This design was run with modified .lib files in place of the original ASAP7 PDK's. Gate delays, capacitances and power were changed (see the excerpt below), so these are not the results of the original ASAP7. The PDK's .lef, .gds and wire RC files are unchanged.

<file path="config.mk">
export PLATFORM = asap7
export DESIGN_NAME = dw_reg_array
export DESIGN_NICKNAME = d
export VERILOG_FILES = /design/src/rtl/dw_reg_array.sv
export SDC_FILE = /design/constraint.sdc
export NUM_CORES = 1
export LEC_CHECK = 0
export BUFFER_PORTS_ARGS = -buffer_cell BUFx4_ASAP7_75t_R
export CORE_AREA = 1 1 17.4 17.6
export CORNER = WC
export DETAILED_ROUTE_END_ITERATION = 12
export DIE_AREA = 0 0 18.4 18.6
export PLACE_DENSITY = 0.53
export SYNTH_ARGS = -nofsm -noshare
export SYNTH_HDL_FRONTEND = slang
export SYNTH_SLANG_ARGS = --single-unit
export TNS_END_PERCENT = 20
export WC_NLDM_LIB_FILES = /design/modified/asap7sc7p5t_AO_RVT_SS_nldm_211120.lib /design/modified/asap7sc7p5t_INVBUF_RVT_SS_nldm_220122.lib /design/modified/asap7sc7p5t_OA_RVT_SS_nldm_211120.lib /design/modified/asap7sc7p5t_SIMPLE_RVT_SS_nldm_211120.lib /design/modified/asap7sc7p5t_SEQ_RVT_SS_nldm_220123.lib
</file>
<file path="constraint.sdc">
# times in ps, capacitances in fF
create_clock -name clk -period 530 [get_ports clk]
set_clock_uncertainty 5 [all_clocks]
set_input_delay 53 -clock clk [delete_from_list [all_inputs] [get_ports clk]]
set_output_delay 53 -clock clk [all_outputs]
set_load 1 [all_outputs]
</file>
<file path="src/rtl/dw_reg_array.sv">
// Per-row pixel register array feeding the depthwise PE array.
// Each lane register loads, shifts into a reuse FIFO, or takes a neighbour FIFO's head.
module dw_reg_array #(
    parameter int DW     = 8,
    parameter int POY    = 3,
    parameter int STRIDE = 1,
    parameter int FDEPTH = 4,
    parameter int KSIZE  = 3
) (
    input  logic                clk,
    input  logic                rst,
    input  logic [POY*DW-1:0]   pix_in,
    input  logic [2*POY-1:0]    reg_array_cmd,
    input  logic                fifo_read,
    output logic [POY*DW-1:0]   pix_out,
    output logic                pix_vld,
    output logic [POY-1:0]      fifo_empty,
    output logic [POY-1:0]      fifo_full,
    output logic                err_ovf,
    output logic                err_udf
);

    localparam int PW = (FDEPTH > 1) ? $clog2(FDEPTH) : 1;
    localparam int CW = $clog2(FDEPTH + 1);
    localparam logic [PW-1:0] PTR_LAST = PW'(FDEPTH - 1);
    localparam logic [CW-1:0] CNT_FULL = CW'(FDEPTH);

    typedef enum logic [1:0] {
        CMD_IB = 2'b00,
        CMD_SF = 2'b01,
        CMD_IF = 2'b10,
        CMD_NE = 2'b11
    } cmd_e;

    if (STRIDE < 1 || STRIDE > 2 || STRIDE >= POY) begin : gBadStride
        $error("dw_reg_array: STRIDE must be 1 or 2 and less than POY");
    end
    if (FDEPTH < KSIZE) begin : gBadDepth
        $error("dw_reg_array: FDEPTH must be at least KSIZE");
    end

    logic [DW-1:0] lane_q  [POY];
    logic [DW-1:0] lane_d  [POY];
    logic [DW-1:0] mem_q   [POY][FDEPTH];
    logic [PW-1:0] rdPtr_q [POY];
    logic [PW-1:0] rdPtr_d [POY];
    logic [PW-1:0] wrPtr_q [POY];
    logic [PW-1:0] wrPtr_d [POY];
    logic [CW-1:0] count_q [POY];
    logic [CW-1:0] count_d [POY];
    logic          vld_q, vld_d;
    logic          ovf_q, ovf_d;
    logic          udf_q, udf_d;

    cmd_e          laneCmd [POY];
    logic [DW-1:0] head    [POY];
    logic [POY-1:0] pop;
    logic [POY-1:0] wrEn;

    function automatic logic [PW-1:0] ptrInc(input logic [PW-1:0] p);
        return (p == PTR_LAST) ? '0 : p + PW'(1);
    endfunction

    always_comb begin
        for (int i = 0; i < POY; i++) begin
            laneCmd[i]    = cmd_e'(reg_array_cmd[2*i +: 2]);
            head[i]       = mem_q[i][rdPtr_q[i]];
            fifo_empty[i] = (count_q[i] == '0);
            fifo_full[i]  = (count_q[i] == CNT_FULL);
            pix_out[i*DW +: DW] = lane_q[i];
        end
    end

    // Source FIFO heads are sampled before this cycle's pop, so IF with fifo_read sees the old head.
    always_comb begin
        int src;
        vld_d = 1'b0;
        ovf_d = ovf_q;
        udf_d = udf_q;
        src   = 0;
        for (int i = 0; i < POY; i++) begin
            lane_d[i]  = lane_q[i];
            rdPtr_d[i] = rdPtr_q[i];
            wrPtr_d[i] = wrPtr_q[i];
            count_d[i] = count_q[i];
            pop[i]     = fifo_read && !fifo_empty[i];
            wrEn[i]    = (laneCmd[i] == CMD_SF) && (!fifo_full[i] || pop[i]);
            src        = (i + STRIDE) % POY;

            if (fifo_read && fifo_empty[i]) begin
                udf_d = 1'b1;
            end
            if ((laneCmd[i] == CMD_SF) && fifo_full[i] && !pop[i]) begin
                ovf_d = 1'b1;
            end
            if (laneCmd[i] != CMD_NE) begin
                vld_d = 1'b1;
            end

            case (laneCmd[i])
                CMD_IB, CMD_SF: lane_d[i] = pix_in[i*DW +: DW];
                CMD_IF: begin
                    if (i < POY - STRIDE) begin
                        if (fifo_empty[src]) begin
                            lane_d[i] = '0;
                            udf_d     = 1'b1;
                        end else begin
                            lane_d[i] = head[src];
                        end
                    end else begin
                        lane_d[i] = pix_in[i*DW +: DW];
                    end
                end
                default: ;
            endcase

            if (pop[i]) begin
                rdPtr_d[i] = ptrInc(rdPtr_q[i]);
            end
            if (wrEn[i]) begin
                wrPtr_d[i] = ptrInc(wrPtr_q[i]);
            end
            case ({wrEn[i], pop[i]})
                2'b10:   count_d[i] = count_q[i] + CW'(1);
                2'b01:   count_d[i] = count_q[i] - CW'(1);
                default: ;
            endcase
        end
    end

    always_ff @(posedge clk or posedge rst) begin
        if (rst) begin
            for (int i = 0; i < POY; i++) begin
                lane_q[i]  <= '0;
                rdPtr_q[i] <= '0;
                wrPtr_q[i] <= '0;
                count_q[i] <= '0;
            end
            vld_q <= 1'b0;
            ovf_q <= 1'b0;
            udf_q <= 1'b0;
        end else begin
            for (int i = 0; i < POY; i++) begin
                lane_q[i]  <= lane_d[i];
                rdPtr_q[i] <= rdPtr_d[i];
                wrPtr_q[i] <= wrPtr_d[i];
                count_q[i] <= count_d[i];
            end
            vld_q <= vld_d;
            ovf_q <= ovf_d;
            udf_q <= udf_d;
        end
    end

    // Storage needs no reset: a zero count hides whatever stale data remains.
    always_ff @(posedge clk) begin
        for (int i = 0; i < POY; i++) begin
            if (wrEn[i]) begin
                mem_q[i][wrPtr_q[i]] <= lane_q[i];
            end
        end
    end

    assign pix_vld = vld_q;
    assign err_ovf = ovf_q;
    assign err_udf = udf_q;

endmodule

</file>
<file path="asap7_excerpts/config.mk">
# Some lines of asap7/config.mk
# A value set with ?= is a default, which the design's own settings replace.
export DONT_USE_CELLS          = *x1p*_ASAP7* *xp*_ASAP7*
export DONT_USE_CELLS          += SDF* ICG*
export MIN_ROUTING_LAYER       ?= M2
export MIN_CLK_ROUTING_LAYER   ?= M4
export MAX_ROUTING_LAYER       ?= M7
</file>
<file path="asap7_excerpts/tech.lef">
# Some lines of asap7/lef/asap7_tech_1x_201209.lef
LAYER M1
  TYPE ROUTING ;
  DIRECTION VERTICAL ;
  PITCH 0.036 ;
  WIDTH 0.018 ;
END M1
LAYER M2
  TYPE ROUTING ;
  DIRECTION HORIZONTAL ;
  WIDTH 0.018 ;
  PITCH 0.045 0.036 ;
END M2
LAYER M3
  TYPE ROUTING ;
  DIRECTION VERTICAL ;
  PITCH 0.036 ;
  WIDTH 0.018 ;
END M3
LAYER M4
  TYPE ROUTING ;
  DIRECTION HORIZONTAL ;
  PITCH 0.048 ;
  WIDTH 0.024 ;
END M4
LAYER M5
  TYPE ROUTING ;
  DIRECTION VERTICAL ;
  PITCH 0.048 ;
  WIDTH 0.024 ;
END M5
LAYER M6
  TYPE ROUTING ;
  DIRECTION HORIZONTAL ;
  PITCH 0.064 ;
  WIDTH 0.032 ;
END M6
LAYER M7
  TYPE ROUTING ;
  DIRECTION VERTICAL ;
  PITCH 0.064 ;
  WIDTH 0.032 ;
  TYPE ROUTING ;
  DIRECTION VERTICAL ;
END M7
# Some lines of asap7/lef/asap7sc7p5t_28_R_1x_220121a.lef
SITE asap7sc7p5t
  CLASS CORE ;
  SIZE 0.054 BY 0.270 ;
END asap7sc7p5t
</file>
<file path="asap7_excerpts/setRC.tcl">
# Some lines of asap7/setRC.tcl
# kohm/um and fF/um, for estimates until the routed wires are extracted.
set_layer_rc -layer M2 -resistance 4.62311E-02 -capacitance 1.84542E-01
set_layer_rc -layer M3 -resistance 3.63251E-02 -capacitance 1.53955E-01
set_layer_rc -layer M4 -resistance 2.03083E-02 -capacitance 1.89434E-01
set_layer_rc -layer M5 -resistance 1.93005E-02 -capacitance 1.71593E-01
set_layer_rc -layer M6 -resistance 1.18619E-02 -capacitance 1.76146E-01
set_layer_rc -layer M7 -resistance 1.25311E-02 -capacitance 1.47030E-01
set_wire_rc -signal -resistance 3.23151E-02 -capacitance 1.73323E-01
set_wire_rc -clock -resistance 5.13971E-02 -capacitance 1.44549E-01
</file>
<file path="asap7_excerpts/modified/cells.lib">
/* modified .lib (not the original values) */
/* An excerpt, not the whole library; the values are the modified ones that the flow read. Cells:
   for some kinds of gate, the type with the most total area after synthesis of run 1. Some cells of
   the worst setup path after synthesis of run 1 are included. Delay tables are given for some arcs
   of that path, cut to the rows and columns near its slews and loads. Where several tables fit an
   arc's edges, the slowest sets its delay; tables that set no delay on this path are left out.
   Further tables are examples, with their first few index points only. All files have the units and
   conditions of the first. Other cells, attributes and tables are omitted. */
/* /design/modified/asap7sc7p5t_AO_RVT_SS_nldm_211120.lib (modified) */
library (asap7sc7p5t_AO_RVT_SS_nldm_211120) {
  delay_model : table_lookup;
  capacitive_load_unit (1,ff);
  leakage_power_unit : "1pW";
  time_unit : "1ps";
  voltage_unit : "1V";
  input_threshold_pct_fall : 50;
  input_threshold_pct_rise : 50;
  nom_voltage : 0.63;
  output_threshold_pct_fall : 50;
  output_threshold_pct_rise : 50;
  slew_lower_threshold_pct_fall : 10;
  slew_lower_threshold_pct_rise : 10;
  slew_upper_threshold_pct_fall : 90;
  slew_upper_threshold_pct_rise : 90;
  lu_table_template (delay_template_7x7_x1) {
    variable_1 : input_net_transition;
    variable_2 : total_output_net_capacitance;
  }
  power_lut_template (power_template_7x7_x1) {
    variable_1 : input_transition_time;
    variable_2 : total_output_net_capacitance;
  }
  cell (AOI21x1_ASAP7_75t_R) {
    area : 0.11664;
    leakage_power () {
      value : 3744.15;
    }
    pin (Y) {
      direction : output;
      function : "(!A1 * !B) + (!A2 * !B)";
      timing () {
        related_pin : "B";
        timing_sense : negative_unate;
        timing_type : combinational;
        when : "(A1 * !A2)";
        cell_rise (delay_template_7x7_x1) {
          index_1 ("10, 20");
          index_2 ("0.36, 0.72");
          values ( \
            "17.1216, 20.1122", \
            "20.821, 23.7646" \
          );
        }
      }
      internal_power () {
        related_pin : "B";
        when : "(!A1 * !A2)";
        rise_power (power_template_7x7_x1) {
          index_1 ("5, 10");
          index_2 ("0.36, 0.72, 1.44");
          values ( \
            "0.280913, 0.284353, 0.287699", \
            "0.276072, 0.277896, 0.282631" \
          );
        }
      }
    }
    pin (A1) {
      direction : input;
      capacitance : 1.26622;
    }
    pin (A2) {
      direction : input;
      capacitance : 1.08898;
    }
    pin (B) {
      direction : input;
      capacitance : 1.31161;
    }
  }
}
/* /design/modified/asap7sc7p5t_INVBUF_RVT_SS_nldm_220122.lib (modified) */
library (asap7sc7p5t_INVBUF_RVT_SS_nldm_211120) {
  lu_table_template (delay_template_7x7_x1) {
    variable_1 : input_net_transition;
    variable_2 : total_output_net_capacitance;
  }
  cell (BUFx2_ASAP7_75t_R) {
    area : 0.0729;
    leakage_power () {
      value : 2659.12;
    }
    pin (Y) {
      direction : output;
      function : "A";
    }
    pin (A) {
      direction : input;
      capacitance : 0.704035;
    }
  }
  cell (BUFx6f_ASAP7_75t_R) {
    area : 0.1458;
    pin (Y) {
      direction : output;
      function : "A";
      timing () {
        related_pin : "A";
        timing_sense : positive_unate;
        timing_type : combinational;
        cell_fall (delay_template_7x7_x1) {
          index_1 ("40, 80, 160");
          index_2 ("5.76, 11.52, 23.04");
          values ( \
            "27.7583, 31.7457, 38.8169", \
            "35.1339, 39.3591, 46.5935", \
            "44.8963, 49.4153, 56.9403" \
          );
        }
      }
    }
    pin (A) {
      direction : input;
      capacitance : 1.55574;
    }
  }
  cell (INVx1_ASAP7_75t_R) {
    area : 0.04374;
    leakage_power () {
      value : 1067.81;
    }
    pin (Y) {
      direction : output;
      function : "!A";
    }
    pin (A) {
      direction : input;
      capacitance : 0.677156;
    }
  }
  cell (INVx2_ASAP7_75t_R) {
    area : 0.05832;
    pin (Y) {
      direction : output;
      function : "!A";
      timing () {
        related_pin : "A";
        timing_sense : negative_unate;
        timing_type : combinational;
        cell_fall (delay_template_7x7_x1) {
          index_1 ("80, 160");
          index_2 ("1.44, 2.88");
          values ( \
            "21.9133, 29.6694", \
            "29.4889, 40.1736" \
          );
        }
      }
    }
    pin (A) {
      direction : input;
      capacitance : 1.29795;
    }
  }
}
/* /design/modified/asap7sc7p5t_OA_RVT_SS_nldm_211120.lib (modified) */
library (asap7sc7p5t_OA_RVT_SS_nldm_211120) {
  lu_table_template (delay_template_7x7_x1) {
    variable_1 : input_net_transition;
    variable_2 : total_output_net_capacitance;
  }
  cell (OA211x2_ASAP7_75t_R) {
    area : 0.11664;
    leakage_power () {
      value : 4309.86;
    }
    pin (Y) {
      direction : output;
      function : "(A1 * B * C) + (A2 * B * C)";
      timing () {
        related_pin : "A1";
        timing_sense : positive_unate;
        timing_type : combinational;
        cell_rise (delay_template_7x7_x1) {
          index_1 ("5, 10");
          index_2 ("1.44, 2.88");
          values ( \
            "26.8621, 31.4945", \
            "27.8472, 32.4682" \
          );
        }
      }
    }
    pin (A1) {
      direction : input;
      capacitance : 0.543022;
    }
    pin (A2) {
      direction : input;
      capacitance : 0.577684;
    }
    pin (B) {
      direction : input;
      capacitance : 0.43793;
    }
    pin (C) {
      direction : input;
      capacitance : 0.450187;
    }
  }
}
/* /design/modified/asap7sc7p5t_SIMPLE_RVT_SS_nldm_211120.lib (modified) */
library (asap7sc7p5t_SIMPLE_RVT_SS_nldm_211120) {
  lu_table_template (delay_template_7x7_x1) {
    variable_1 : input_net_transition;
    variable_2 : total_output_net_capacitance;
  }
  power_lut_template (power_template_7x7_x1) {
    variable_1 : input_transition_time;
    variable_2 : total_output_net_capacitance;
  }
  cell (AND4x1_ASAP7_75t_R) {
    area : 0.10206;
    leakage_power () {
      value : 1950.59;
    }
    pin (Y) {
      direction : output;
      function : "(A * B * C * D)";
      timing () {
        related_pin : "C";
        timing_sense : positive_unate;
        timing_type : combinational;
        cell_fall (delay_template_7x7_x1) {
          index_1 ("10, 20");
          index_2 ("0.72, 1.44, 2.88");
          values ( \
            "17.5241, 20.4527, 25.7602", \
            "20.1468, 23.0856, 28.4046" \
          );
        }
      }
      internal_power () {
        related_pin : "D";
        rise_power (power_template_7x7_x1) {
          index_1 ("5, 10, 20");
          index_2 ("0.72, 1.44, 2.88");
          values ( \
            "0.0671818, 0.0690411, 0.0714613", \
            "0.0656664, 0.0673505, 0.0698109", \
            "0.0633916, 0.065102, 0.0674826" \
          );
        }
      }
    }
    pin (A) {
      direction : input;
      capacitance : 0.63602;
    }
    pin (B) {
      direction : input;
      capacitance : 0.587582;
    }
    pin (C) {
      direction : input;
      capacitance : 0.583405;
    }
    pin (D) {
      direction : input;
      capacitance : 0.605453;
    }
  }
  cell (NAND2x1_ASAP7_75t_R) {
    area : 0.08748;
    leakage_power () {
      value : 2172.39;
    }
    pin (Y) {
      direction : output;
      function : "(!A) + (!B)";
      timing () {
        related_pin : "A";
        timing_sense : negative_unate;
        timing_type : combinational;
        cell_rise (delay_template_7x7_x1) {
          index_1 ("5, 10");
          index_2 ("0.72, 1.44");
          values ( \
            "14.9452, 19.6842", \
            "16.5869, 21.3665" \
          );
        }
      }
    }
    pin (A) {
      direction : input;
      capacitance : 1.04514;
    }
    pin (B) {
      direction : input;
      capacitance : 1.04462;
    }
  }
  cell (NOR2x1_ASAP7_75t_R) {
    area : 0.08748;
    leakage_power () {
      value : 2502.18;
    }
    pin (Y) {
      direction : output;
      function : "(!A * !B)";
      timing () {
        related_pin : "A";
        timing_sense : negative_unate;
        timing_type : combinational;
        cell_rise (delay_template_7x7_x1) {
          index_1 ("5, 10, 20");
          index_2 ("0.72, 1.44, 2.88");
          values ( \
            "18.8253, 25.103, 37.5212", \
            "21.0287, 27.3529, 39.8222", \
            "24.843, 31.2144, 43.7596" \
          );
        }
      }
    }
    pin (A) {
      direction : input;
      capacitance : 1.21286;
    }
    pin (B) {
      direction : input;
      capacitance : 1.23279;
    }
  }
  cell (OR2x2_ASAP7_75t_R) {
    area : 0.08748;
    leakage_power () {
      value : 2887.28;
    }
    pin (Y) {
      direction : output;
      function : "(A) + (B)";
    }
    pin (A) {
      direction : input;
      capacitance : 0.55345;
    }
    pin (B) {
      direction : input;
      capacitance : 0.569581;
    }
  }
  cell (OR4x2_ASAP7_75t_R) {
    area : 0.11664;
    pin (Y) {
      direction : output;
      function : "(A) + (B) + (C) + (D)";
      timing () {
        related_pin : "C";
        timing_sense : positive_unate;
        timing_type : combinational;
        cell_fall (delay_template_7x7_x1) {
          index_1 ("10, 20, 40, 80");
          index_2 ("5.76, 11.52");
          values ( \
            "86.6579, 104.421", \
            "88.4997, 106.2", \
            "91.8026, 109.518", \
            "98.3774, 116.148" \
          );
        }
      }
    }
    pin (A) {
      direction : input;
      capacitance : 0.646314;
    }
    pin (B) {
      direction : input;
      capacitance : 0.594089;
    }
    pin (C) {
      direction : input;
      capacitance : 0.591313;
    }
    pin (D) {
      direction : input;
      capacitance : 0.612243;
    }
  }
  cell (TIEHIx1_ASAP7_75t_R) {
    area : 0.04374;
    leakage_power () {
      value : 1.86206;
    }
    pin (H) {
      direction : output;
      function : "1";
    }
  }
  cell (XNOR2x2_ASAP7_75t_R) {
    area : 0.16038;
    leakage_power () {
      value : 5510.33;
    }
    pin (Y) {
      direction : output;
      function : "(A * B) + (!A * !B)";
      timing () {
        related_pin : "A";
        timing_sense : positive_unate;
        timing_type : combinational;
        when : "B";
        cell_rise (delay_template_7x7_x1) {
          index_1 ("5, 10, 20");
          index_2 ("1.44, 2.88, 5.76");
          values ( \
            "37.0598, 43.8992, 55.7165", \
            "38.5978, 45.4396, 57.258", \
            "41.6291, 48.4584, 60.2805" \
          );
        }
      }
    }
    pin (A) {
      direction : input;
      capacitance : 1.236;
    }
    pin (B) {
      direction : input;
      capacitance : 1.17654;
    }
  }
}
/* /design/modified/asap7sc7p5t_SEQ_RVT_SS_nldm_220123.lib (modified) */
library (asap7sc7p5t_SEQ_RVT_SS_nldm_220123) {
  lu_table_template (delay_template_7x7) {
    variable_1 : input_net_transition;
    variable_2 : total_output_net_capacitance;
  }
  power_lut_template (passive_power_template_7x1) {
    variable_1 : input_transition_time;
  }
  cell (DFFASRHQNx1_ASAP7_75t_R) {
    area : 0.37908;
    pin (QN) {
      direction : output;
      function : "IQN";
      timing () {
        related_pin : "CLK";
        timing_sense : non_unate;
        timing_type : rising_edge;
        cell_rise (delay_template_7x7) {
          index_1 ("5, 10");
          index_2 ("2.88, 5.76");
          values ( \
            "114.489, 140.82", \
            "116.675, 143.005" \
          );
        }
      }
    }
    pin (CLK) {
      direction : input;
      capacitance : 0.551157;
    }
    pin (D) {
      direction : input;
      capacitance : 0.67032;
    }
    pin (RESETN) {
      direction : input;
      capacitance : 0.894112;
    }
    pin (SETN) {
      direction : input;
      capacitance : 1.30354;
    }
    ff (IQN,IQNN) {
      clear : "!SETN";
      clocked_on : "CLK";
      next_state : "!D";
      preset : "!RESETN";
    }
  }
  cell (DFFHQNx1_ASAP7_75t_R) {
    area : 0.2916;
    leakage_power () {
      value : 3714.92;
    }
    pin (QN) {
      direction : output;
      function : "IQN";
    }
    pin (CLK) {
      direction : input;
      capacitance : 0.56723;
      internal_power () {
        when : "(!D * !QN)";
        fall_power (passive_power_template_7x1) {
          index_1 ("5, 10, 20");
          values ( \
            "0.62731, 0.624387, 0.618692" \
          );
        }
      }
    }
    pin (D) {
      direction : input;
      capacitance : 0.666402;
    }
    ff (IQN,IQNN) {
      clocked_on : "CLK";
      next_state : "!D";
    }
  }
}
</file>
Results with the modified .lib:
Word-level counts from Yosys, hierarchy flattened
Memory sizes are Yosys's and may differ from the RTL's.
Cells that the tools add are included.
{"block": "word_totals", "regBits": 46, "latchBits": 0, "ram_bits": 96, "rom_bits": 0, "input_bits": 33, "out_inout_bits": 33, "elab_cells": 150, "memories": 1}
{"block": "op_classes", "addsub": 11, "multipliers": 0, "div_mod_pow": 0, "magnitude_cmp": 8, "n_eq_ne": 23, "shift": 0, "n_mux": 43, "bitwise": 5, "n_reduce_logical": 45}
{"memory": "mem_q", "words": 3, "width": 32, "read_ports": 2, "rd_clocked_by_memory_dff": 0, "write_ports": 3, "line_no": "44", "source": "logic [DW-1:0] mem_q [POY][FDEPTH];"}
{"op": "32-bit two-way mux", "count": 3}
{"op": "8-bit two-way mux", "count": 9}
{"op": "8-bit demux with 2-bit select", "count": 3}
{"op": "8-bit binary-select mux with 2-bit select", "count": 2}
{"op": "8-bit one-hot mux with 2 select lines", "count": 2}
{"op": "2-bit equality test, second input constant", "count": 11}
{"op": "1-bit logical AND", "count": 18}
{"op": "3-bit one-hot mux with 2 select lines", "count": 3}
{"op": "1-bit two-way mux", "count": 16}
{"op": "3-bit greater-or-equal comparator, second input constant", "count": 5}
{"op": "2-bit NOT with 3-bit output", "count": 5}
{"op": "2-bit by 1-bit equality test with 1-bit output, second input constant", "count": 6}
{"op": "2-bit by 1-bit adder with 2-bit output, second input constant", "count": 5}
{"op": "2-bit two-way mux", "count": 5}
{"op": "2-bit nonzero test", "count": 5}
{"op": "3-bit by 1-bit adder with 3-bit output, second input constant", "count": 3}
{"op": "3-bit equality test, second input constant", "count": 3}
{"op": "1-bit logical NOT", "count": 9}
{"op": "3-bit logical NOT", "count": 3}
{"op": "3-bit by 1-bit < comparator with 1-bit output, second input constant", "count": 3}
{"op": "3-bit by 1-bit subtractor with 3-bit output, second input constant", "count": 3}
{"op": "2-bit logical NOT", "count": 3}
{"op": "2-bit != test, second input constant", "count": 3}
{"op": "2-bit OR reduction", "count": 2}
{"op": "other kinds (3)", "count": 5}

Longest topological paths before layout
Gate-level depths: netlist of run 1.
{"block": "logic_depth", "word_depth": 9, "ltp_mapped": 7, "mapped_depth_nobuf": 4}

Worst setup path after synthesis of run 1
Ideal clock, no wire load.
{"block": "synth_timing", "kind": "reg-to-reg", "from": "register count_q[0] (netlist name)", "to": "memory mem_q[2][10] (netlist name)", "setup_time_ps": 35.1, "arrival_time_ps": 366.7, "required_ps": 489.9, "slack_ps": 123.2, "path_stages_with_launch": 7, "path_buffers": 2, "cell_sequence": "DFFASRHQNx1 > INVx2 > OR4x2 > BUFx6f > BUFx3 > AND4x1 > AOI21x1"}
{"element": "start: declaration", "line_no": "49", "source": "logic [CW-1:0] count_q [POY];"}
{"element": "start signal: indexed assignment", "line_no": "147", "source": "count_q[i] <= count_d[i];"}
{"element": "end: declaration", "line_no": "44"}

The excerpt's cells in the synthesized netlist of run 1
{"cell_type": "DFFHQNx1", "count": 64, "total_area_um2": 18.662}
{"cell_type": "DFFASRHQNx1", "count": 44, "total_area_um2": 16.680}
{"cell_type": "AOI21x1", "count": 59, "total_area_um2": 6.882}
{"cell_type": "AND4x1", "count": 45, "total_area_um2": 4.593}
{"cell_type": "INVx1", "count": 66, "total_area_um2": 2.887}
{"cell_type": "NAND2x1", "count": 26, "total_area_um2": 2.274}
{"cell_type": "OA211x2", "count": 18, "total_area_um2": 2.100}
{"cell_type": "BUFx2", "count": 25, "total_area_um2": 1.822}
{"cell_type": "OR2x2", "count": 17, "total_area_um2": 1.487}
{"cell_type": "NOR2x1", "count": 15, "total_area_um2": 1.312}
{"cell_type": "XNOR2x2", "count": 7, "total_area_um2": 1.123}
{"cell_type": "INVx2", "count": 4, "total_area_um2": 0.233}
{"cell_type": "BUFx6f", "count": 1, "total_area_um2": 0.146}
{"cell_type": "OR4x2", "count": 1, "total_area_um2": 0.117}
{"cell_type": "TIEHIx1", "count": 1, "total_area_um2": 0.044}
{"cell_type": "types not in the excerpt (19)", "count": 177, "total_area_um2": 19.216}
{"cell_type": "total", "count": 570, "total_area_um2": 79.578}

Slew, load and delay along the worst setup path after synthesis of run 1
Ideal clock, no wire load.
{"block": "synth_path_start", "kind": "reg-to-reg", "launch_clock_arrival_ps": 0.0}
{"cell_type": "DFFASRHQNx1", "pins": "CLK -> QN", "edges": "rise -> rise", "in_slew_ps": 0.0, "fanout": 6, "output_load_fF": 5.48, "arc_delay_ps": 136.1}
{"cell_type": "INVx2", "pins": "A -> Y", "edges": "rise -> fall", "in_slew_ps": 114.5, "fanout": 3, "output_load_fF": 2.34, "arc_delay_ps": 30.8}
{"cell_type": "OR4x2", "pins": "C -> Y", "edges": "fall -> fall", "in_slew_ps": 34.2, "fanout": 3, "output_load_fF": 6.80, "arc_delay_ps": 94.0}
{"cell_type": "BUFx6f", "pins": "A -> Y", "edges": "fall -> fall", "in_slew_ps": 55.1, "fanout": 10, "output_load_fF": 11.07, "arc_delay_ps": 34.3}
{"cell_type": "BUFx3", "pins": "A -> Y", "edges": "fall -> fall", "in_slew_ps": 19.1, "fanout": 10, "output_load_fF": 5.72, "arc_delay_ps": 27.5}
{"cell_type": "AND4x1", "pins": "C -> Y", "edges": "fall -> fall", "in_slew_ps": 18.7, "fanout": 1, "output_load_fF": 1.31, "arc_delay_ps": 22.2}
{"cell_type": "AOI21x1", "pins": "B -> Y", "edges": "fall -> rise", "in_slew_ps": 15.8, "fanout": 1, "output_load_fF": 0.67, "arc_delay_ps": 21.8}
{"block": "synth_path_end", "arrival_time_ps": 366.7, "required_ps": 489.9, "slack_ps": 123.2}

Results with the modified .lib:
==> results of run 1 <==
## worst register-to-register path, stage by stage, from the launching register on
cell and delay (ps):
DFFASRHQNx1 143, INVx1 40, OR4x2 121, BUFx2 63, AND4x1 30, AOI21x1 23
## cell families (layout without fill, tap and decap cells)
group	after synthesis	in the layout	share of synthesized area, %
compound gates	173	173	24.6
xor+xnor	8	8	1.63
buf+inv	103	179	7.16
flops	108	108	44.4
other cells	1	44	0.0550
simple gates	177	177	22.1
## stage by stage
stage,cells,area (µm²),hold slack (ps)
final,811,94.0,10.1
after global routing,811,94.0,4.73
after CTS,810,94.0,0.0341
after detailed placement,786,90.5,91.7
after global placement,786,90.5,91.3
after floorplan,613,81.5,54.3
## flip-flops by register name, indices dropped and copies added (netlist names)
register and cells:
err_ovf 1, pix_out 24, mem_q 64, pix_vld 1, err_udf 1, count_q 9
rdPtr_q 4, wrPtr_q 4
## final timing paths
path,depth (start not counted),end,slack (ps),from
min in group asynchronous,3,wrPtr_q[0],17,rst
min,2,pix_out[0],10,pix_in[0]
max,5,mem_q[2][9],77,count_q[1]
max in group asynchronous,4,pix_out[3],364,rst
min reg2reg,1,mem_q[1][12],92,mem_q[1][12]
max reg2reg,5,mem_q[2][9],77,count_q[1]
## layer usage
| metal | global-route usage, % | wire [µm] | share of wire (%) | vias to the layer above |
|---|---|---|---|---|
| M1 | - | - | - | 2178 |
| M2 | 13.2 | 657 | 40 | 3063 |
| M3 | 12.6 | 852 | 52 | 227 |
| M4 | 1.64 | 98 | 5.9 | 49 |
| M5 | 1.35 | 41 | 2.5 | 0 |
| M6 | 0 | 0 | 0 | 0 |
| M7 | 0 | 0 | 0 | - |
## synth_stat cells
cell type     n
AND3x1       44
AOI221x1      1
AOI22x1       1
NOR2x2        1
AO21x1       43
AND4x1       45
BUFx2        25
OR4x2         1
NOR2x1       15
XNOR2x1       1
DFFASRHQNx1  44
OR2x2        17
AO22x1        1
OA21x2       13
NAND2x1      26
NAND3x1       2
OR4x1         2
XNOR2x2       7
AND5x1        2
NAND2x2       2
OA211x2      18
TIEHIx1       1
OR3x1         6
INVx1        66
NAND3x2       5
OAI21x1      16
BUFx3         7
AND2x2        9
AOI21x1      59
INVx2         4
BUFx6f        1
AOI211x1      4
AO221x1      17
DFFHQNx1     64
## repair_timing
action | 4_1_cts | 5_1_grt
hold buffers | 8 | 1
hold endpoints to repair | 8 | 2
endpoints found under the setup margin | 0 | 0
## final cells by class
class                   count  area, µm²
well taps                 122       3.56
multi-input cells         358       38.5
inverters                  70       3.13
tie cells                  44       1.92
clock inverters             5       1.50
fillers                  1279        175
clock buffers              11       1.39
flip-flops and latches    108       35.3
repair buffers             93       8.70
## power by group through the flow
stage               sequential, µW  combinational, µW  clock, µW
global placement               521                406          0
floorplan                      517                342          0
global route                   516                432        139
detailed placement             522                411          0
finish                         510                409        132
CTS                            511                412        134
==> impl_results.md, run 1 <==
- Unrepaired setup endpoints after global routing: no
- Clk slew on worst S/H paths: 46 ps
- Crit path time final: 453 ps
- Ant diodes: 0
- Die height: 18.6 µm
- CTS tree: done
- TritonCTS Sinks: 108
- Setup crit start kind: flop
- Crit-path cells: INVx1, OR4x2, BUFx2, AND4x1, AOI21x1
- CP Buf/Inv Count: 2
- FF+latch count, synth: 108
- IO Count: 66
- Setup TNS: 0 ps
- Largest stage delay, worst path: 143 ps
- Max Freq: 2210 MHz
- Die X: 18.4 µm
- Final nets: 717
- H-tree Lvls: 3
- Drt total wl: 1650 µm
- Residual DRC: 0
- Comb pwr share: 38.9%
- Critical path's top delay family: simple AND/OR/NAND/NOR gates
- Core box area: 269 µm²
- Post-CTS setup repair buffer count: 0
- Setup ws final: 76.8 ps
- Total of max-cap violations: 0
- Pleak: 1.38 µW
- Hold Vio Cnt, Final: 0
- Clk pwr share: 12.6%
- Hold WC Path Type: in2reg
- Max stage delay cell, worst path: DFFASRHQNx1
- Routed vias/inst: 6.80
- Most frequent cells in the layout: BUFx4 (74), INVx1 (65), DFFHQNx1 (64)
- NetSw: 367 µW
- Iter 0 DRT Violations: 217
- Slew HR: 38.6%
- Final ANT Viol Nets: 0
- Count of pins over their slew limit: 0
- Clock latency on the worst-skew pair: 78 ps
- Layout area overhead: 18.2%
- Synth Instances: 570
- Max Buffers Root-to-Sink: 2
- Status: finished, final reports clean
- Final HPWL DP: 1290 µm
- GRT overflow: 0
- Reg power frac: 48.5%
- Final RePlAce weighted congestion: 0.554
- Arr. time, crit path: 496 ps
- Critical Path RT: 573 ps
- Post-Syn Area: 79.6 µm²
- Worst Setup Path Type: reg2reg
- Port Buf Inserts: 65
- Final core utilization: 34.9%
- Drt pass-1 iters: 4
- Share of the synthesized area in the top cell type: 23.5%
- Worst slew pin tran: 197 ps
- First-pass GRT wire length: 2650 µm
- Clk root buf: BUFx4
- Final period util: 85.5%
- Number of global-route vias before repair: 5145
- Die footprint: 342 µm²
- Wire length per cell: 2.03 µm
- PostCTS Resize Cnt: 0
- Syn_area_per_cell: 0.140 µm²
- PD cells: 11200 nW/µm²
- Crit Path Max Fanout: 16
- Share of layout cells above drive strength 1: 27.1%
- CTS Buf Count: 9
- Pre-CTS WS: 87.6 ps
- Power, Total: 1050 µW
- Endpoint type of the worst setup path: flop
- Int Pwr: 682 µW
- Vias: 5517
- Rows: 61
- Largest net degree at the start of global routing: 27
- Final Setup Violations: 0
- Worst VDD drop: 3.32 mV
- Sequential fraction of the synthesis area: 44.4%
- Switch share: 34.9%
- Largest cells by area after synthesis: DFFHQNx1 (23%), DFFASRHQNx1 (21%), AOI21x1 (8.6%), AND4x1 (5.8%), AND3x1 (4.8%)
- Synth unique cells: 34
- Commonest non-fill, non-tap cell in the layout: BUFx4
- Initial Util: 29.5%
- YS warnings: 1
- Overall Global Routing Usage: 5.93%
- Yosys top cell by area: DFFHQNx1
(Power assumes the default switching activity.)
==> inputs of run 2 (changes only) <==
--- a/config.mk
+++ b/config.mk
@@ -5,11 +5,12 @@
 export SDC_FILE = /design/constraint.sdc
 export NUM_CORES = 1
 export LEC_CHECK = 0
+export ABC_AREA = 1
 export BUFFER_PORTS_ARGS = -buffer_cell BUFx4_ASAP7_75t_R
-export CORE_AREA = 1 1 17.4 17.6
+export CORE_AREA = 1 1 17.7 17.9
 export CORNER = WC
 export DETAILED_ROUTE_END_ITERATION = 12
-export DIE_AREA = 0 0 18.4 18.6
+export DIE_AREA = 0 0 18.7 18.9
 export PLACE_DENSITY = 0.53
 export SYNTH_ARGS = -nofsm -noshare
 export SYNTH_HDL_FRONTEND = slang
Results with the modified .lib:
==> impl_results.md, run 2 <==
- Endpoint type of the worst setup path: flop (unchanged)
- Critical Path RT: 574 ps (was 573 ps)
- Count of pins over their slew limit: 0 (unchanged)
- Yosys top cell by area: DFFHQNx1 (unchanged)
- First-pass GRT wire length: 2320 µm (was 2650 µm)
- Crit-path cells: INVx2, NAND2x1, OAI21x1, INVx4, AND2x4, NAND2x2, NAND2x1, OAI21x1 (was INVx1, OR4x2, BUFx2, AND4x1, AOI21x1)
- Total of max-cap violations: 0 (unchanged)
- WP depth: 8 (was 5)
- CTS Buf Count: 9 (unchanged)
- Max reg flops: 64 (unchanged)
- M3 wire len: 655 µm (was 852 µm)
- Setup crit start kind: flop (unchanged)
- Most frequent cell after synthesis: NAND2x1 (was INVx1)
- CP Buf/Inv Count: 2 (unchanged)
- Power, Total: 1080 µW (was 1050 µW)
- Final RePlAce weighted congestion: 0.529 (was 0.554)
- Routed vias/inst: 5.89 (was 6.80)
- Drt pass-1 iters: 4 (unchanged)
- Synth Instances: 616 (was 570)
- Syn_area_per_cell: 0.133 µm² (was 0.140 µm²)
- Layout area overhead: 16.1% (was 18.2%)
- GRT overflow: 0 (unchanged)
- Die footprint: 353 µm² (was 342 µm²)
- Crit Path Max Fanout: 15 (was 16)
- Setup TNS: 0 ps (unchanged)
- Share of layout cells above drive strength 1: 32.0% (was 27.1%)
- WHS: 7.83 ps (was 10.1 ps)
- Worst Setup Path Type: reg2reg (unchanged)
- H-tree Lvls: 3 (unchanged)
- Primary FF master, synth: DFFHQNx1 (unchanged)
- Clock latency on the worst-skew pair: 77 ps (was 78 ps)
- Final period util: 86.1% (was 85.5%)
- FF+latch count, synth: 108 (unchanged)
- Largest net degree at the start of global routing: 45 (was 27)
- Final Setup Violations: 0 (unchanged)
- Max Freq: 2190 MHz (was 2210 MHz)
- Iter 0 DRT Violations: 54 (was 217)
- Worst slew pin tran: 201 ps (was 197 ps)
- Most frequent cells in the layout: NAND2x1 (105), INVx1 (96), OA21x2 (84) (was BUFx4 (74), INVx1 (65), DFFHQNx1 (64))
- IO Count: 66 (unchanged)
- Synth unique cells: 31 (was 34)
- Drt total wl: 1410 µm (was 1650 µm)
- R2r worst-path depth: 8 (was 5)
- Slew HR: 37.3% (was 38.6%)
- Setup ws final: 73.9 ps (was 76.8 ps)
- Die height: 18.9 µm (was 18.6 µm)
- Wire length per cell: 1.63 µm (was 2.03 µm)
- Final ANT Viol Nets: 0 (unchanged)
- Overall Global Routing Usage: 5.05% (was 5.93%)
- CTS tree: done (unchanged)
- Residual DRC: 0 (unchanged)
- Crit path time final: 456 ps (was 453 ps)
- TritonCTS Sinks: 108 (unchanged)
- Commonest non-fill, non-tap cell in the layout: NAND2x1 (was BUFx4)
- Worst VDD drop: 3.67 mV (was 3.32 mV)
- FFs w/ async S/R, synth: 40.7% (unchanged)
- Hold WC Path Type: in2async (was in2reg)
- Post-DP Area: 92.2 µm² (was 90.5 µm²)
- Critical path's top delay family: simple AND/OR/NAND/NOR gates (unchanged)
- Final Cell Area: 95.1 µm² (was 94.0 µm²)
- YS warnings: 1 (unchanged)
- Final nets: 769 (was 717)
- Number of global-route vias before repair: 4783 (was 5145)
- Pleak: 1.50 µW (was 1.38 µW)
- Post-Syn Area: 82.0 µm² (was 79.6 µm²)
- Core box area: 278 µm² (was 269 µm²)
- Hold Vio Cnt, Final: 0 (unchanged)
- Sequential fraction of the synthesis area: 43.1% (was 44.4%)
- Rows: 62 (was 61)
- Share of the synthesized area in the top cell type: 22.8% (was 23.5%)
- Most frequent cells after synthesis: NAND2x1 (105), INVx1 (97), OA21x2 (84) (was INVx1 (66), DFFHQNx1 (64), AOI21x1 (59))
- Port Buf Inserts: 65 (unchanged)
- Unrepaired setup endpoints after global routing: no (unchanged)
- PostCTS Resize Cnt: 0 (unchanged)
- Largest stage delay, worst path: 147 ps (was 143 ps)
- PD cells: 11400 nW/µm² (was 11200 nW/µm²)
- Clk root buf: BUFx4 (unchanged)
- Arr. time, crit path: 500 ps (was 496 ps)
- Status: finished, final reports clean (unchanged)
- Die X: 18.7 µm (was 18.4 µm)
- Max stage delay cell, worst path: DFFASRHQNx1 (unchanged)
- Max Buffers Root-to-Sink: 2 (unchanged)
- WL M2: 635 µm (was 657 µm)
- DR WL M4: 77 µm (was 98 µm)
- Clk slew on worst S/H paths: 42 ps (was 46 ps)
- Pre-CTS WS: 83.5 ps (was 87.6 ps)
- Largest cells by area after synthesis: DFFHQNx1 (23%), DFFASRHQNx1 (20%), OAI21x1 (12%), NAND2x1 (11%), OA21x2 (10%) (was DFFHQNx1 (23%), DFFASRHQNx1 (21%), AOI21x1 (8.6%), AND4x1 (5.8%), AND3x1 (4.8%))
- Initial Util: 29.4% (was 29.5%)
- Final HPWL DP: 1090 µm (was 1290 µm)
- Ant diodes: 0 (unchanged)
- Vias: 5095 (was 5517)
==> run 2: cell types whose count changed in the layout (fill, tap and decap cells not counted), sizes merged, moves of 10 or more <==
cell,previous run,this run
AND3,44,20
AND4,45,2
AO21,43,10
AO221,17,0
AOI21,59,1
INV,71,109
NAND2,28,117
NOR2,16,6
OA21,13,84
OA211,18,0
OAI21,16,83
OR2,17,0
OR3,6,24
XOR2,0,11
==> run 2: worst min-delay path, delay by kind of cell <==
family / cells / cell delay, ps
buf+inv: 3 / 103
==> run 2: timing repair <==
item	4_1_cts	5_1_grt
endpoints found under the hold margin	8	0
setup buffers	0	0
endpoints found under the setup margin	0	0
hold buffers	8	0
==> run 2: logic make-up (layout without fill, tap and decap cells) <==
family                 after synthesis  in the layout  share of synthesized area (%)
AND/OR/NAND/NOR                    187            187                           21.1
AO/OA/AOI/OAI                      179            179                           23.7
buffers and inverters              130            212                           9.87
flip-flops                         108            108                           43.1
XOR/XNOR                            11             11                           2.15
other                                1             44                         0.0534
==> run 2: power by group <==
part,internal [µW],total (µW),switching (µW)
sequential,451,518,66.6
combinational,214,448,232
clock,31.1,117,86.2
total,696,1080,385
==> run 2: path summary, 6_finish.rpt <==
kind,startpoint,endpoint,slack [ps]
setup / recovery,count_q[5],mem_q[1][7],74
hold / removal,rst,count_q[7],8
setup reg to reg,count_q[5],mem_q[1][7],74
hold reg to reg,mem_q[1][17],mem_q[1][17],79
max in group asynchronous,rst,pix_out[6],452
min in group clk,pix_in[6],pix_out[6],10
==> run 2: per-stage QoR <==
stage	utilization, %	cells
2_1_floorplan	-	659
3_3_place_gp	33.1	841
3_5_place_dp	33.1	841
4_1_cts	34.2	865
5_1_grt	34.2	865
6_report	34.2	865
==> run 2: routing by layer <==
metal / vias to the layer above / GRT usage [%] / part of all wire (%)
M1: 2151 / - / -
M2: 2751 / 12.2 / 45
M3: 157 / 9.59 / 46
M4: 36 / 1.56 / 5.5
M5: 0 / 1.42 / 2.9
M6: 0 / 0 / 0
M7: - / 0 / 0
==> run 2: layout make-up <==
cell class,count,area (µm²)
timing repair buffer,91,8.56
clock inverter,7,1.43
sequential,108,35.3
tie,44,1.92
tap,124,3.62
clock buffer,9,0.919
inverter,105,4.87
multi-input combinational,377,38.5
fill,1349,183
==> inputs of run 3 (changes only) <==
--- a/config.mk
+++ b/config.mk
@@ -6,12 +6,13 @@
 export NUM_CORES = 1
 export LEC_CHECK = 0
 export ABC_AREA = 1
+export ABC_CLOCK_PERIOD_IN_PS = 530
 export BUFFER_PORTS_ARGS = -buffer_cell BUFx4_ASAP7_75t_R
-export CORE_AREA = 1 1 17.7 17.9
+export CORE_AREA = 1 1 24.5 13
 export CORNER = WC
 export DETAILED_ROUTE_END_ITERATION = 12
-export DIE_AREA = 0 0 18.7 18.9
-export PLACE_DENSITY = 0.53
+export DIE_AREA = 0 0 25.5 14
+export PLACE_DENSITY = 0.57
 export SYNTH_ARGS = -nofsm -noshare
 export SYNTH_HDL_FRONTEND = slang
 export SYNTH_SLANG_ARGS = --single-unit
Results with the modified .lib:
==> impl_results.md, run 3 (synthesized netlist as in run 2, its figures left out) <==
- Status: finished, final reports clean (unchanged)
- Worst VDD drop: 2.65 mV (was 3.67 mV)
- Max Buffers Root-to-Sink: 2 (unchanged)
- Worst setup path endpoint: mem_q[1][7] (unchanged)
- Iter 0 DRT Violations: 106 (was 54)
- Max reg flops: 64 (unchanged)
- Hold Vio Cnt, Final: 0 (unchanged)
- Ant diodes: 0 (unchanged)
- Core box area: 278 µm² (unchanged)
- RR Startpoint: count_q[5] (unchanged)
- Final HPWL DP: 1270 µm (was 1090 µm)
- Setup TNS: 0 ps (unchanged)
- M3 wire len: 627 µm (was 655 µm)
- Overall Global Routing Usage: 5.73% (was 5.05%)
- Worst Setup SP: count_q[5] (unchanged)
- Vias: 5286 (was 5095)
- DR WL M4: 106 µm (was 77 µm)
- R2r worst-path depth: 8 (unchanged)
- GRT overflow: 0 (unchanged)
- Crit-path cells: INVx2, NAND2x1, OAI21x1, INVx4, AND2x4, NAND2x2, NAND2x1, OAI21x1 (unchanged)
- Share of layout cells above drive strength 1: 31.0% (was 32.0%)
- Die footprint: 357 µm² (was 353 µm²)
- CTS tree: done (unchanged)
- Clk slew on worst S/H paths: 25 ps (was 42 ps)
- Power, Total: 1110 µW (was 1080 µW)
- Placed Cells incl. Taps: 804 (was 841)
- Worst Setup Path Type: reg2reg (unchanged)
- R2r setup slk: 67 ps (was 74 ps)
- Max stage delay cell, worst path: DFFASRHQNx1 (unchanged)
- Area of the multi-input gates: 38.5 µm² (unchanged)
- Final period util: 87.4% (was 86.1%)
- Worst slew pin tran: 251 ps (was 201 ps)
- Final non-filler cell total: 820 (was 865)
- Clock latency on the worst-skew pair: 62 ps (was 77 ps)
- First-pass GRT wire length: 2530 µm (was 2320 µm)
- Arr. time, crit path: 492 ps (was 500 ps)
- PostCTS Resize Cnt: 0 (unchanged)
- Number of global-route vias before repair: 4748 (was 4783)
- Max Freq: 2160 MHz (was 2190 MHz)
- IO Count: 66 (unchanged)
- CTS Buf Count: 9 (unchanged)
- Pleak: 1.51 µW (was 1.50 µW)
- Commonest non-fill, non-tap cell in the layout: NAND2x1 (unchanged)
- Slew HR: 21.4% (was 37.3%)
- Die height: 14 µm (was 18.9 µm)
- Routed vias/inst: 6.45 (was 5.89)
- Clk root buf: BUFx8 (was BUFx4)
- Port Buf Inserts: 65 (unchanged)
- Post-DP Area: 91.1 µm² (was 92.2 µm²)
- PD cells: 11900 nW/µm² (was 11400 nW/µm²)
- # hold bufs at CTS: 0 (was 8)
- Layout area overhead: 14.5% (was 16.1%)
- Residual DRC: 0 (unchanged)
- Final RePlAce weighted congestion: 0.534 (was 0.529)
- R2R Path End: mem_q[1][7] (unchanged)
- Post-CTS setup repair buffer count: 0 (unchanged)
- Setup crit start kind: flop (unchanged)
- Count of pins over their slew limit: 0 (unchanged)
- Die X: 25.5 µm (was 18.7 µm)
- Register area: 35.3 µm² (unchanged)
- Largest net degree at the start of global routing: 28 (was 45)
- TritonCTS Sinks: 108 (unchanged)
- Unrepaired setup endpoints after global routing: no (unchanged)
- Critical Path RT: 559 ps (was 574 ps)
- Drt pass-1 iters: 2 (was 4)
- Final Cell Area: 93.9 µm² (was 95.1 µm²)
- WL M2: 839 µm (was 635 µm)
- Final nets: 760 (was 769)
- Largest stage delay, worst path: 139 ps (was 147 ps)
- Drt total wl: 1620 µm (was 1410 µm)
- Total of max-cap violations: 0 (unchanged)
- Wire length per cell: 1.97 µm (was 1.63 µm)
- Initial Util: 29.4% (unchanged)
- Final core utilization: 33.7% (was 34.2%)
- Hold WC Path Type: in2reg (was in2async)
- Crit path time final: 463 ps (was 456 ps)
- Final ANT Viol Nets: 0 (unchanged)
- Fillcell total: 1333 (was 1349)
- Final Setup Violations: 0 (unchanged)
- H-tree Lvls: 3 (unchanged)
- Most frequent cells in the layout: NAND2x1 (105), INVx1 (97), OA21x2 (84) (was NAND2x1 (105), INVx1 (96), OA21x2 (84))
- Endpoint type of the worst setup path: flop (unchanged)
- Rows: 44 (was 62)
- Crit Path Max Fanout: 16 (was 15)
run 3: cell types whose count changed in the layout (fill, tap and decap cells not counted), sizes merged:
cell,before,now
BUF,100,94
CKINVDC,3,1
INV,109,108
run 3: metal layers:
metal	share of wire (%)	GRT usage, %	vias up
M1	-	-	2133
M2	52	15.9	2900
M7	0	0	-
M4	6.6	2.04	49
M6	0	0	0
M5	2.6	1.37	0
M3	39	8.96	204
run 3: worst min-delay path by stage:
stage,depth (start not counted),slack (ps),end,start
after floorplan,1,64,pix_out[16],pix_in[16]
after global placement,1,80,mem_q[2][12],mem_q[2][12]
after detailed placement,1,81,mem_q[1][22],mem_q[1][22]
after CTS,2,21,pix_out[16],pix_in[16]
after global routing,2,19,pix_out[16],pix_in[16]
final,2,23,pix_out[21],pix_in[21]
run 3: metrics by stage:
stage / setup WS [ps] / hold slack, ps
floorplan: 115 / 63.6
global placement: 75.5 / 80.5
detailed placement: 69.1 / 80.5
CTS: 68.0 / 20.9
global route: 45.5 / 19.4
finish: 66.9 / 22.8
run 3: layout make-up:
cell class              count  area share, %
clock buffers              12           2.30
clock inverters             4          0.606
inverters                 105           5.19
multi-input cells         377           41.0
flip-flops and latches    108           37.7
well taps                  88           2.73
tie cells                  44           2.05
repair buffers             82           8.47
run 3: power by group:
group / total (µW) / internal, µW / switching, µW / leakage, µW
logic: 452 / 214 / 237 / 1.09
registers: 520 / 454 / 65.8 / 0.351
clock network: 143 / 63.4 / 79.2 / 0.0672
total: 1110 / 731 / 382 / 1.51
run 3: critical path: cells and delay by family, from the launching register on:
family	cells	cell delay (ps)
compound gates	2	54
simple gates	4	165
flops	1	139
buf+inv	2	62
